**src/rtl/pt_frame_seq.sv**
```systemverilog
// PT2262 frame sequencer: takes one 12-trit code word and drives cb_gen's state
// input trit by trit, appends sync, and repeats the frame REPEATS times.
module pt_frame_seq #(
    parameter int BIT_CLKS  = 32,
    parameter int SYNC_BITS = 4,
    parameter int REPEATS   = 4
) (
    input  logic        clk,
    input  logic        reset_n,
    input  logic [23:0] frame_data,
    input  logic        frame_valid,
    output logic        frame_ready,
    input  logic        abort,
    output logic [1:0]  state,
    output logic        tx_en,
    output logic        sym_start,
    output logic        done
);

    localparam int CW = $clog2(BIT_CLKS);
    localparam int SW = $clog2(SYNC_BITS + 1);
    localparam int RW = $clog2(REPEATS + 1);

    localparam logic [CW-1:0] CLK_LAST  = CW'(BIT_CLKS - 1);
    localparam logic [SW-1:0] SYNC_LAST = SW'(SYNC_BITS - 1);
    localparam logic [RW-1:0] REP_LAST  = RW'(REPEATS - 1);
    localparam logic [3:0]    TRIT_LAST = 4'd11;

    localparam logic [1:0] SYM_F    = 2'b10;
    localparam logic [1:0] SYM_SYNC = 2'b11;

    typedef enum logic [1:0] {
        IDLE = 2'd0,
        DATA = 2'd1,
        SYNC = 2'd2
    } fsm_e;

    fsm_e          fsm_q, fsm_d;
    logic [23:0]   word_q, word_d;
    logic [CW-1:0] clk_cnt_q, clk_cnt_d;
    logic [3:0]    trit_idx_q, trit_idx_d;
    logic [SW-1:0] sync_cnt_q, sync_cnt_d;
    logic [RW-1:0] rep_cnt_q, rep_cnt_d;
    logic [1:0]    state_q, state_d;
    logic          tx_en_q, tx_en_d;
    logic          sym_q, sym_d;
    logic          done_q, done_d;
    logic          ready_q, ready_d;
    logic [3:0]    trit_nxt;

    // Illegal trit 2'b11 is sent as float so sync never appears in the data phase.
    function automatic logic [1:0] trit_sym(input logic [23:0] w, input logic [3:0] idx);
        logic [1:0] t;
        t = w[{idx, 1'b0} +: 2];
        return (t == SYM_SYNC) ? SYM_F : t;
    endfunction

    assign trit_nxt = trit_idx_q + 4'd1;

    always_comb begin
        // NOTE: every next-state signal is defaulted first so no path infers a latch.
        fsm_d      = fsm_q;
        word_d     = word_q;
        clk_cnt_d  = clk_cnt_q;
        trit_idx_d = trit_idx_q;
        sync_cnt_d = sync_cnt_q;
        rep_cnt_d  = rep_cnt_q;
        state_d    = state_q;
        tx_en_d    = tx_en_q;
        ready_d    = ready_q;
        sym_d      = 1'b0;
        done_d     = 1'b0;

        unique case (fsm_q)
            IDLE: begin
                if (frame_valid) begin
                    fsm_d      = DATA;
                    word_d     = frame_data;
                    clk_cnt_d  = '0;
                    trit_idx_d = '0;
                    sync_cnt_d = '0;
                    rep_cnt_d  = '0;
                    state_d    = trit_sym(frame_data, 4'd0);
                    tx_en_d    = 1'b1;
                    sym_d      = 1'b1;
                    ready_d    = 1'b0;
                end
            end
            DATA: begin
                if (abort) begin
                    fsm_d   = IDLE;
                    state_d = SYM_SYNC;
                    tx_en_d = 1'b0;
                    ready_d = 1'b1;
                end else if (clk_cnt_q == CLK_LAST) begin
                    clk_cnt_d = '0;
                    sym_d     = 1'b1;
                    if (trit_idx_q == TRIT_LAST) begin
                        fsm_d      = SYNC;
                        sync_cnt_d = '0;
                        state_d    = SYM_SYNC;
                    end else begin
                        trit_idx_d = trit_nxt;
                        state_d    = trit_sym(word_q, trit_nxt);
                    end
                end else begin
                    clk_cnt_d = clk_cnt_q + 1'b1;
                end
            end
            SYNC: begin
                if (abort) begin
                    fsm_d   = IDLE;
                    state_d = SYM_SYNC;
                    tx_en_d = 1'b0;
                    ready_d = 1'b1;
                end else if (clk_cnt_q == CLK_LAST) begin
                    clk_cnt_d = '0;
                    if (sync_cnt_q == SYNC_LAST) begin
                        rep_cnt_d = rep_cnt_q + 1'b1;
                        if (rep_cnt_q == REP_LAST) begin
                            fsm_d   = IDLE;
                            state_d = SYM_SYNC;
                            tx_en_d = 1'b0;
                            ready_d = 1'b1;
                            done_d  = 1'b1;
                        end else begin
                            // Next repeat starts immediately: no gap cycle in tx_en.
                            fsm_d      = DATA;
                            trit_idx_d = '0;
                            state_d    = trit_sym(word_q, 4'd0);
                            sym_d      = 1'b1;
                        end
                    end else begin
                        sync_cnt_d = sync_cnt_q + 1'b1;
                    end
                end else begin
                    clk_cnt_d = clk_cnt_q + 1'b1;
                end
            end
            default: begin
                fsm_d   = IDLE;
                state_d = SYM_SYNC;
                tx_en_d = 1'b0;
                ready_d = 1'b1;
            end
        endcase
    end

    always_ff @(posedge clk or negedge reset_n) begin
        if (!reset_n) begin
            fsm_q      <= IDLE;
            word_q     <= '0;
            clk_cnt_q  <= '0;
            trit_idx_q <= '0;
            sync_cnt_q <= '0;
            rep_cnt_q  <= '0;
            state_q    <= SYM_SYNC;
            tx_en_q    <= 1'b0;
            sym_q      <= 1'b0;
            done_q     <= 1'b0;
            ready_q    <= 1'b1;
        end else begin
            // NOTE: non-blocking assignments keep every register sampling pre-edge values.
            fsm_q      <= fsm_d;
            word_q     <= word_d;
            clk_cnt_q  <= clk_cnt_d;
            trit_idx_q <= trit_idx_d;
            sync_cnt_q <= sync_cnt_d;
            rep_cnt_q  <= rep_cnt_d;
            state_q    <= state_d;
            tx_en_q    <= tx_en_d;
            sym_q      <= sym_d;
            done_q     <= done_d;
            ready_q    <= ready_d;
        end
    end

    assign frame_ready = ready_q;
    assign state       = state_q;
    assign tx_en       = tx_en_q;
    assign sym_start   = sym_q;
    assign done        = done_q;

endmodule

```
**config.mk**
```make
export PLATFORM = asap7
export DESIGN_NAME = pt_frame_seq
export DESIGN_NICKNAME = d
export VERILOG_FILES = /design/src/rtl/pt_frame_seq.sv
export SDC_FILE = /design/constraint.sdc
export NUM_CORES = 1
export LEC_CHECK = 0
export ABC_AREA = 1
export BUFFER_PORTS_ARGS = -buffer_cell BUFx3_ASAP7_75t_R
export CELL_PAD_IN_SITES_DETAIL_PLACEMENT = 1
export CELL_PAD_IN_SITES_GLOBAL_PLACEMENT = 2
export CORE_UTILIZATION = 44
export CORNER = BC
export CTS_BUF_LIST = BUFx4_ASAP7_75t_R
export CTS_CLUSTER_SIZE = 40
export DETAILED_ROUTE_END_ITERATION = 8
export GPL_ROUTABILITY_DRIVEN = 1
export PLACE_DENSITY_LB_ADDON = 0.1
export SYNTH_ARGS = -nofsm -noshare
export SYNTH_HDL_FRONTEND = slang
export SYNTH_SLANG_ARGS = --single-unit
```
**constraint.sdc**
```tcl
# times in ps, capacitances in fF
create_clock -name clk -period 280 [get_ports clk]
set_input_delay 14 -clock clk [delete_from_list [all_inputs] [get_ports clk]]
set_output_delay 14 -clock clk [all_outputs]
set_load 2 [all_outputs]
```
==> results by group, run 1 <==
Detailed routing
  – First-pass iteration count of the detailed router: 3
  – DRC Markers: 0
  – DR WL/cell: 1.66 um
  – Via/cell ratio: 5.91
  – Final ANT Viol Nets: 0
  – Vias: 2,992
  – Initial drt markers: 52
  – Routed Wire Length: 839 um

Synth
  – Synth unique cells: 31
  – Synth Instances: 310
  – Avg Cell Area, Syn: 0.136 um2
  – Register area share after synthesis: 42.2%
  – Post-Syn Area: 42.2 um2
  – Synth Register Bits: 47
  – Synth Warn #: 1

GRT
  – Largest net degree at the start of global routing: 36
  – First-pass GRT wire length: 1.41 mm
  – Vias in the first global route: 3,025
  – Congestion Overflow GR: 0
  – GRT Total Usage: 7.84%

Timing
  – Max Clock Skew: 3.32 ps
  – Max-slew violation count: 0
  – Final Cycle Share: 89.5%
  – Max Fclk: 3990 MHz
  – Slew HR: 71.4%
  – Fin. Hold Viols: 1
  – WHS: -1.27 ps
  – Fin Setup TNS: 0 ps
  – RSZ-0062 raised after global routing: false
  – Actual slew at the worst max-slew pin: 91.5 ps
  – Setup violations, final: 0
  – Min Tclk post-route: 251 ps
  – Final setup margin: 29.3 ps

Placement
  – Final Wtd Congestion: 0.555
  – Placed cell areas: 48.3 um2
  – Post-DP HPWL: 616 um
  – IO buf count: 33
  – Place WS: 37.9 ps

Critical path
  – Critical-path top delay cell: DFFASRHQNx1
  – CP cell instances: AND2x2 > NAND2x2 > INVx2 > BUFx3 > NOR2x1 > AO21x1
  – Crit path launch type: flip-flop
  – WS Path Type: flip-flop to flip-flop
  – Crit path max-delay family: simple AND/OR/NAND/NOR gates
  – Crit path DAT: 281 ps
  – CP Max Fanout: 30
  – Type of destination of the critical path: flip-flop
  – Crit-path max cell delay: 68 ps
  – Bufs and invs on worst path: 2
  – CP Data Required Time: 311 ps

Floorplan
  – Chip Height: 11.8 um
  – Num ports: 34
  – Core box area: 91.9 um2
  – Num rows: 35
  – Die width: 11.8 um
  – Die Area: 139 um2
  – Starting Density: 46.0%

Hold path
  – HP Class: input pin to async pin

Finish
  – Final instance area: 52.4 um2
  – Fillers: 706
  – Diode count: 0
  – Final Net Count: 464
  – Most frequent cells in the layout: 47 x DFFASRHQNx1, 47 x TIEHIx1, 47 x BUFx2
  – Area growth syn-to-layout: 24.0%
  – Share of layout cells above drive strength 1: 30.0%

CTS
  – TritonCTS Buffers: 5
  – Clk buf depth: 2
  – Clk pin slew, worst setup/hold paths: 20 ps
  – CTS H-tree lvls: 2
  – Clock Latency Late Sink: 43 ps
  – CTS tree: done
  – Clk sinks: 47
  – Root buffer cell: BUFx4

Status
  – Run status: complete, but fails checks
  – Failing checks: hold timing

Power
  – Leak pwr: 25.1 nW
  – P per Cell Area: 27,600 mW/mm2
  – Peak VDD IR: 0.00717 V

Run
  – Max-cap violations: 0
==> synth_stat cells <==
master / instances / share of area, %
BUFx6f: 3 / 1.0
NOR2x2: 7 / 2.4
INVx4: 1 / 0.21
NAND2x1: 33 / 6.8
OA21x2: 9 / 2.2
AO21x2: 4 / 0.97
BUFx12f: 1 / 0.62
TIEHIx1: 1 / 0.10
NOR3x1: 2 / 0.76
AO21x1: 36 / 7.5
AND5x1: 1 / 0.28
INVx2: 3 / 0.41
AO32x1: 2 / 0.55
OAI21x1: 14 / 3.9
OAI22x1: 1 / 0.35
XOR2x2: 5 / 1.9
BUFx2: 6 / 1.0
AND3x1: 15 / 3.1
NAND3x1: 5 / 1.9
AOI22x1: 5 / 1.7
AOI21x1: 13 / 3.6
INVx5: 1 / 0.24
OR5x1: 1 / 0.28
AOI211x1: 2 / 0.83
NAND2x2: 2 / 0.69
NOR2x1: 39 / 8.1
INVx1: 42 / 4.3
XNOR2x2: 1 / 0.38
DFFASRHQNx1: 47 / 42
AND3x2: 1 / 0.24
AND2x2: 7 / 1.4
==> timing repair <==
item                      CTS  global route
hold buffers               47             0
setup buffers               0             0
hold endpoints to repair   69             0
gates resized for setup     0             0
==> state kept, by name, indices dropped and copies added, names as in the netlist, 2 cells and up <==
| signal | cells |
|---|---|
| clk_cnt_q | 5 |
| fsm_q | 2 |
| state | 2 |
| rep_cnt_q | 3 |
| word_q | 24 |
| trit_idx_q | 4 |
| sync_cnt_q | 3 |
==> metal layers <==
layer / global-route usage (%) / part of all wire (%) / wire length [um]
M3: 15.5 / 47 / 392
M2: 19.0 / 44 / 365
M4: 2.27 / 7.4 / 62
M7: 0 / 0 / 0
M6: 0 / 0 / 0
M5: 1.53 / 2.3 / 19
==> cells by family after synthesis <==
group / count (synthesis) / share of synthesized area, %
other: 1 / 0.104
AND/OR/NAND/NOR: 113 / 26.0
flip-flops: 47 / 42.2
buffers and inverters: 57 / 7.90
XOR/XNOR: 6 / 2.28
AO/OA/AOI/OAI: 86 / 21.5
==> path summary, 6_finish.rpt <==
| path | startpoint | end | slack, ps | cells past startpoint |
|---|---|---|---|---|
| setup reg to reg | fsm_q[0] | word_q[11] | 29 | 6 |
| hold / removal | reset_n | word_q[15] | -1 | 3 |
| min in group clk | frame_valid | word_q[7] | 0.5 | 3 |
| setup / recovery | fsm_q[0] | word_q[11] | 29 | 6 |
| max in group asynchronous | reset_n | sync_cnt_q[0] | 225 | 4 |
| hold reg to reg | state[1] | state[1] | 40 | 1 |
==> layout make-up <==
class	count	area [um2]	area share, %
tap	70	2.04	3.90
inverter	47	2.20	4.20
clock inverter	2	0.117	0.223
tie	47	2.06	3.93
timing repair buffer	83	6.58	12.6
sequential	47	17.8	34.0
clock buffer	5	0.510	0.975
multi-input combinational	205	21.0	40.2
==> metrics by stage <==
step | instances | total power, mW | utilization, % | hold slack (ps)
2_1_floorplan | 356 | 1.23 | - | -11.8
3_3_place_gp | 452 | 1.30 | 52.6 | 27.8
3_5_place_dp | 452 | 1.31 | 52.6 | 28.0
4_1_cts | 506 | 1.46 | 57.0 | 0.217
5_1_grt | 506 | 1.51 | 57.0 | 0.950
6_report | 506 | 1.45 | 57.0 | -1.27
==> worst min-delay path: cells and delay by family <==
| family | cells | cell delay (ps) |
|---|---|---|
| buffers and inverters | 3 | 52 |
==> report_power, final <==
group | total [mW] | internal [mW] | switching [mW]
combinational | 0.845 | 0.353 | 0.492
sequential | 0.476 | 0.380 | 0.0961
clock | 0.126 | 0.0456 | 0.0801
total | 1.45 | 0.779 | 0.668
Power figures use the tool's default switching activity.
==> inputs of run 2 (changes only) <==
--- a/config.mk
+++ b/config.mk
@@ -15,6 +15,7 @@
 export CTS_CLUSTER_SIZE = 40
 export DETAILED_ROUTE_END_ITERATION = 8
 export GPL_ROUTABILITY_DRIVEN = 1
+export HOLD_SLACK_MARGIN = 2.0
 export PLACE_DENSITY_LB_ADDON = 0.1
 export SYNTH_ARGS = -nofsm -noshare
 export SYNTH_HDL_FRONTEND = slang
==> results by group, run 2 (same netlist as run 1, synthesis figures left out) <==
Status
  – Run status: finished, final reports clean

Critical path
  – Crit path DAT: 281 ps
  – CP Max Fanout: 30
  – Reg2Reg Depth: 6
  – Crit path to: word_q[11]
  – R2R Path Start: fsm_q[0]
  – CP Data Required Time: 311 ps
  – Reg-to-reg endpoint: word_q[11]
  – Type of destination of the critical path: flip-flop
  – CP startpoint: fsm_q[0]
  – WS Path Type: flip-flop to flip-flop
  – R2r setup slk: 29 ps
  – Crit path launch type: flip-flop

Finish
  – Max reg flops: 24
  – Fillers: 705
  – Most frequent cells in the layout: 53 x BUFx2, 47 x DFFASRHQNx1, 47 x TIEHIx1
  – Biggest registers after layout: word_q x24, clk_cnt_q x5, trit_idx_q x4
  – Share of layout cells above drive strength 1: 31.0%
  – Filler-free cell count of the finished design: 512
  – Area growth syn-to-layout: 25.0%
  – Final Net Count: 470
  – Storage element area: 17.8 um2
  – Reg with most FFs: word_q
  – Diode count: 0
  – Area of the multi-input gates: 21.0 um2
  – Commonest non-fill, non-tap cell in the layout: BUFx2

CTS
  – CTS tree: done
  – Post-CTS Resized: 0
  – Clk sinks: 47
  – Clock Latency Late Sink: 43 ps
  – CTS H-tree lvls: 2
  – Clk pin slew, worst setup/hold paths: 20 ps
  – TritonCTS Buffers: 5
  – Root buffer cell: BUFx4
  – Clk buf depth: 2

Placement
  – Post-DP HPWL: 616 um
  – IO buf count: 33
  – Post-Place Cells: 452
  – Final Wtd Congestion: 0.555

Floorplan
  – Starting Density: 46.0%
  – Die width: 11.8 um
  – Core box area: 91.9 um2
  – Die Area: 139 um2
  – Num ports: 34
  – Chip Height: 11.8 um
  – Num rows: 35

Power
  – P per Cell Area: 27,500 mW/mm2
  – Peak VDD IR: 0.00717 V
  – Leak pwr: 25.4 nW

Detailed routing
  – DR WL/cell: 1.66 um
  – DRC Markers: 0
  – Initial drt markers: 61
  – Final ANT Viol Nets: 0
  – Vias: 2,986
  – Via/cell ratio: 5.83
  – Routed Wire Length: 849 um
  – First-pass iteration count of the detailed router: 3

Timing
  – RSZ-0062 raised after global routing: false
  – Setup violations, final: 0
  – WHS: 4.41 ps
  – Slew HR: 73.9%
  – Fin Setup TNS: 0 ps
  – Max Clock Skew: 3.19 ps
  – Max Fclk: 3990 MHz
  – Max-slew violation count: 0
  – Actual slew at the worst max-slew pin: 83.7 ps
  – Min Tclk post-route: 251 ps
  – Fin. Hold Viols: 0
  – Final Cycle Share: 89.6%

GRT
  – GRT Total Usage: 7.97%
  – Largest net degree at the start of global routing: 31
  – Vias in the first global route: 3,067
  – First-pass GRT wire length: 1.43 mm
  – Congestion Overflow GR: 0

Run
  – Max-cap violations: 0

Hold path
  – HP Class: input pin to flip-flop
run 2: repair_timing:
item                       CTS  global route
hold buffers                53             0
hold endpoints to repair    72             0
setup buffers                0             0
setup endpoints to repair    0             0
run 2: final cells by class:
| class | count | share of cell area [%] |
|---|---|---|
| Timing Repair Buffer | 89 | 13.3 |
| Multi-Input combinational cell | 205 | 39.9 |
| Clock buffer | 5 | 0.967 |
| Inverter | 47 | 4.17 |
| Tie cell | 47 | 3.89 |
| Sequential cell | 47 | 33.7 |
| Tap cell | 70 | 3.87 |
| Clock inverter | 2 | 0.221 |
run 2: routing by layer:
| metal | GRT usage [%] | part of all wire, % | vias up | wire length, um |
|---|---|---|---|---|
| M6 | 0 | 0 | 0 | 0 |
| M7 | 0 | 0 | - | 0 |
| M5 | 1.59 | 2.4 | 0 | 20 |
| M2 | 19.1 | 43 | 1660 | 367 |
| M4 | 2.24 | 6.9 | 18 | 59 |
| M3 | 16.0 | 47 | 94 | 402 |
| M1 | - | - | 1214 | - |
run 2: through the flow:
step | instance area, um2 | utilization (%) | setup slack (ps) | total power [mW]
2_1_floorplan | 44.3 | - | 84.2 | 1.23
3_3_place_gp | 48.3 | 52.6 | 44.9 | 1.30
3_5_place_dp | 48.3 | 52.6 | 37.9 | 1.31
4_1_cts | 52.8 | 57.5 | 33.3 | 1.46
5_1_grt | 52.8 | 57.5 | 22.0 | 1.51
6_report | 52.8 | 57.5 | 29.2 | 1.45
run 2: power by group:
part	internal, mW	switching, mW	leakage, nW
clock	0.0456	0.0797	0.446
sequential	0.380	0.0960	5.23
combinational	0.356	0.492	19.7
total	0.782	0.668	25.4
run 2: worst max-delay path: stages, from the launching register on:
cell and delay [ps]:
DFFASRHQNx1 68, AND2x2 43, NAND2x2 32, INVx2 16, BUFx3 32, NOR2x1 15, AO21x1 14
run 2: how the worst min path moves through the flow:
stage	start	end	slack (ps)	depth (start not counted)
2_1_floorplan	reset_n	frame_ready	-12	0
3_3_place_gp	frame_data[21]	word_q[21]	28	2
3_5_place_dp	frame_data[4]	word_q[4]	28	2
4_1_cts	frame_data[13]	word_q[13]	4	4
5_1_grt	frame_data[10]	word_q[10]	3	4
6_report	frame_data[10]	word_q[10]	4	4
==> inputs of run 3 (changes only) <==
--- a/config.mk
+++ b/config.mk
@@ -9,9 +9,8 @@
 export BUFFER_PORTS_ARGS = -buffer_cell BUFx3_ASAP7_75t_R
 export CELL_PAD_IN_SITES_DETAIL_PLACEMENT = 1
 export CELL_PAD_IN_SITES_GLOBAL_PLACEMENT = 2
-export CORE_UTILIZATION = 44
+export CORE_UTILIZATION = 43
 export CORNER = BC
-export CTS_BUF_LIST = BUFx4_ASAP7_75t_R
 export CTS_CLUSTER_SIZE = 40
 export DETAILED_ROUTE_END_ITERATION = 8
 export GPL_ROUTABILITY_DRIVEN = 1
==> results by group, run 3 (same netlist as run 1, synthesis figures left out) <==
Status
  – Run status: finished, final reports clean

Detailed routing
  – Final ANT Viol Nets: 0
  – WL M3: 472 um
  – Routed Wire Length: 954 um
  – DRC Markers: 0
  – M4 wire len: 73 um
  – Vias: 3,129
  – DR WL/cell: 1.81 um
  – Via/cell ratio: 5.95
  – Wl on M2: 387 um
  – First-pass iteration count of the detailed router: 3
  – Initial drt markers: 65

Timing
  – Final setup margin: 35.9 ps
  – Final Cycle Share: 87.2%
  – Max-slew violation count: 0
  – Max Clock Skew: 4.14 ps
  – Setup violations, final: 0
  – Actual slew at the worst max-slew pin: 131 ps
  – Min Tclk post-route: 244 ps
  – Slew HR: 59.2%
  – RSZ-0062 raised after global routing: false
  – Fin Setup TNS: 0 ps
  – Fin. Hold Viols: 0
  – Max Fclk: 4100 MHz

Placement
  – IO buf count: 33
  – Place WS: 40.7 ps
  – Post-Place Cells: 453
  – Post-DP HPWL: 608 um
  – Final Wtd Congestion: 0.550

Power
  – NetSw: 679 uW
  – Comb power frac: 58.0%
  – Sw frac: 46.9%
  – Final Power: 1.45 mW
  – Internal: 770 uW
  – Clock network power share: 8.2%
  – Peak VDD IR: 0.00712 V
  – Leak pwr: 25.8 nW
  – P per Cell Area: 27,000 mW/mm2
  – Seq pwr share: 33.8%

GRT
  – GRT Total Usage: 8.73%
  – Most Crowded Layer GR: M2
  – First-pass GRT wire length: 1.55 mm
  – Congestion Overflow GR: 0
  – Largest net degree at the start of global routing: 39
  – M4 Usage GRT: 2.31%
  – Vias in the first global route: 3,106
  – Grt M2 use: 20.8%
  – GR Layer Usage M3: 17.8%

Finish
  – Final Net Count: 481
  – Reg with most FFs: word_q
  – Diode count: 0
  – Filler-free cell count of the finished design: 526
  – Biggest registers after layout: word_q x24, clk_cnt_q x5, trit_idx_q x4
  – Most frequent cells in the layout: 71 x BUFx2, 47 x DFFASRHQNx1, 47 x TIEHIx1
  – Fillers: 741
  – Area growth syn-to-layout: 26.9%
  – Max reg flops: 24
  – Post-Route Utilization: 55.8%
  – Share of layout cells above drive strength 1: 32.8%
  – Commonest non-fill, non-tap cell in the layout: BUFx2

CTS
  – Post-CTS Resized: 0
  – Clk buf depth: 2
  – Root buffer cell: BUFx2
  – # hold bufs at CTS: 61
  – CTS tree: done
  – TritonCTS Buffers: 5
  – Clock Latency Late Sink: 42 ps
  – Clk pin slew, worst setup/hold paths: 33 ps
  – Clk sinks: 47
  – # Post-CTS Setup Buffers: 0
  – CTS H-tree lvls: 2

Critical path
  – Critical-path top delay cell: DFFASRHQNx1
  – WS Path Type: flip-flop to flip-flop
  – Bufs and invs on worst path: 0
  – CP Max Fanout: 10
  – CP Data Required Time: 309 ps
  – Crit path DAT: 273 ps
  – CP cell instances: NOR2x2 > NAND2x1 > XOR2x2 > NAND2x1 > OAI21x1 > OAI21x1 > NAND2x1 > AOI21x1
  – Crit path launch type: flip-flop
  – Type of destination of the critical path: flip-flop
  – CP most frequent cell: NAND2x1
  – Crit-path max cell delay: 83 ps
  – Crit path max-delay family: flip-flops

Floorplan
  – Starting Density: 44.0%
  – Num ports: 34
  – Die width: 11.9 um
  – Die Area: 142 um2
  – Chip Height: 11.9 um
  – Core box area: 96.1 um2
  – Num rows: 36

Hold path
  – HP Class: input pin to flip-flop

Run
  – Max-cap violations: 0
==> run 3: power by group through the flow <==
stage                     combinational (mW)  clock [mW]  sequential [mW]
after floorplan                        0.763           0            0.465
after global placement                 0.805           0            0.497
after detailed placement               0.812           0            0.499
after CTS                              0.841       0.121            0.491
after global routing                   0.885       0.128            0.499
final                                  0.841       0.118            0.490
==> run 3: metal layers <==
layer | vias up | part of all wire, %
M1 | 1237 | -
M2 | 1740 | 41
M3 | 129 | 49
M4 | 23 | 7.7
M5 | 0 | 2.2
M6 | 0 | 0
M7 | - | 0
==> run 3: worst register-to-register path, delay by kind of cell, from the launching register on <==
family	cells	stage delay, ps
DFF	1	83
xor gates and xnor gates	1	30
AOI/OAI and AO/OA	3	35
and+or+nand+nor	4	84
==> run 3: final cells by class <==
cell class	count	area (um2)	share of cell area, %
timing repair buffer	100	7.80	14.6
inverter	47	2.20	4.11
tie	47	2.06	3.84
clock inverter	2	0.146	0.272
sequential	47	17.8	33.2
multi-input combinational	205	21.0	39.3
clock buffer	6	0.437	0.816
tap	72	2.10	3.92
==> run 3: stage by stage <==
step | hold slack (ps) | instance area (um2)
6_report | 3.38 | 53.6
5_1_grt | 0.506 | 53.6
4_1_cts | 2.79 | 53.3
3_5_place_dp | 28.0 | 48.3
3_3_place_gp | 27.8 | 48.3
2_1_floorplan | -11.8 | 44.3
==> run 3: worst paths after layout <==
path	from	to	slack, ps	depth (start not counted)
hold / removal	frame_data[11]	word_q[11]	3	4
min in group asynchronous	reset_n	state[1]	10	5
setup reg to reg	trit_idx_q[0]	state[0]	36	8
setup / recovery	trit_idx_q[0]	state[0]	36	8
hold reg to reg	state[1]	state[1]	40	1
max in group asynchronous	reset_n	rep_cnt_q[1]	192	6
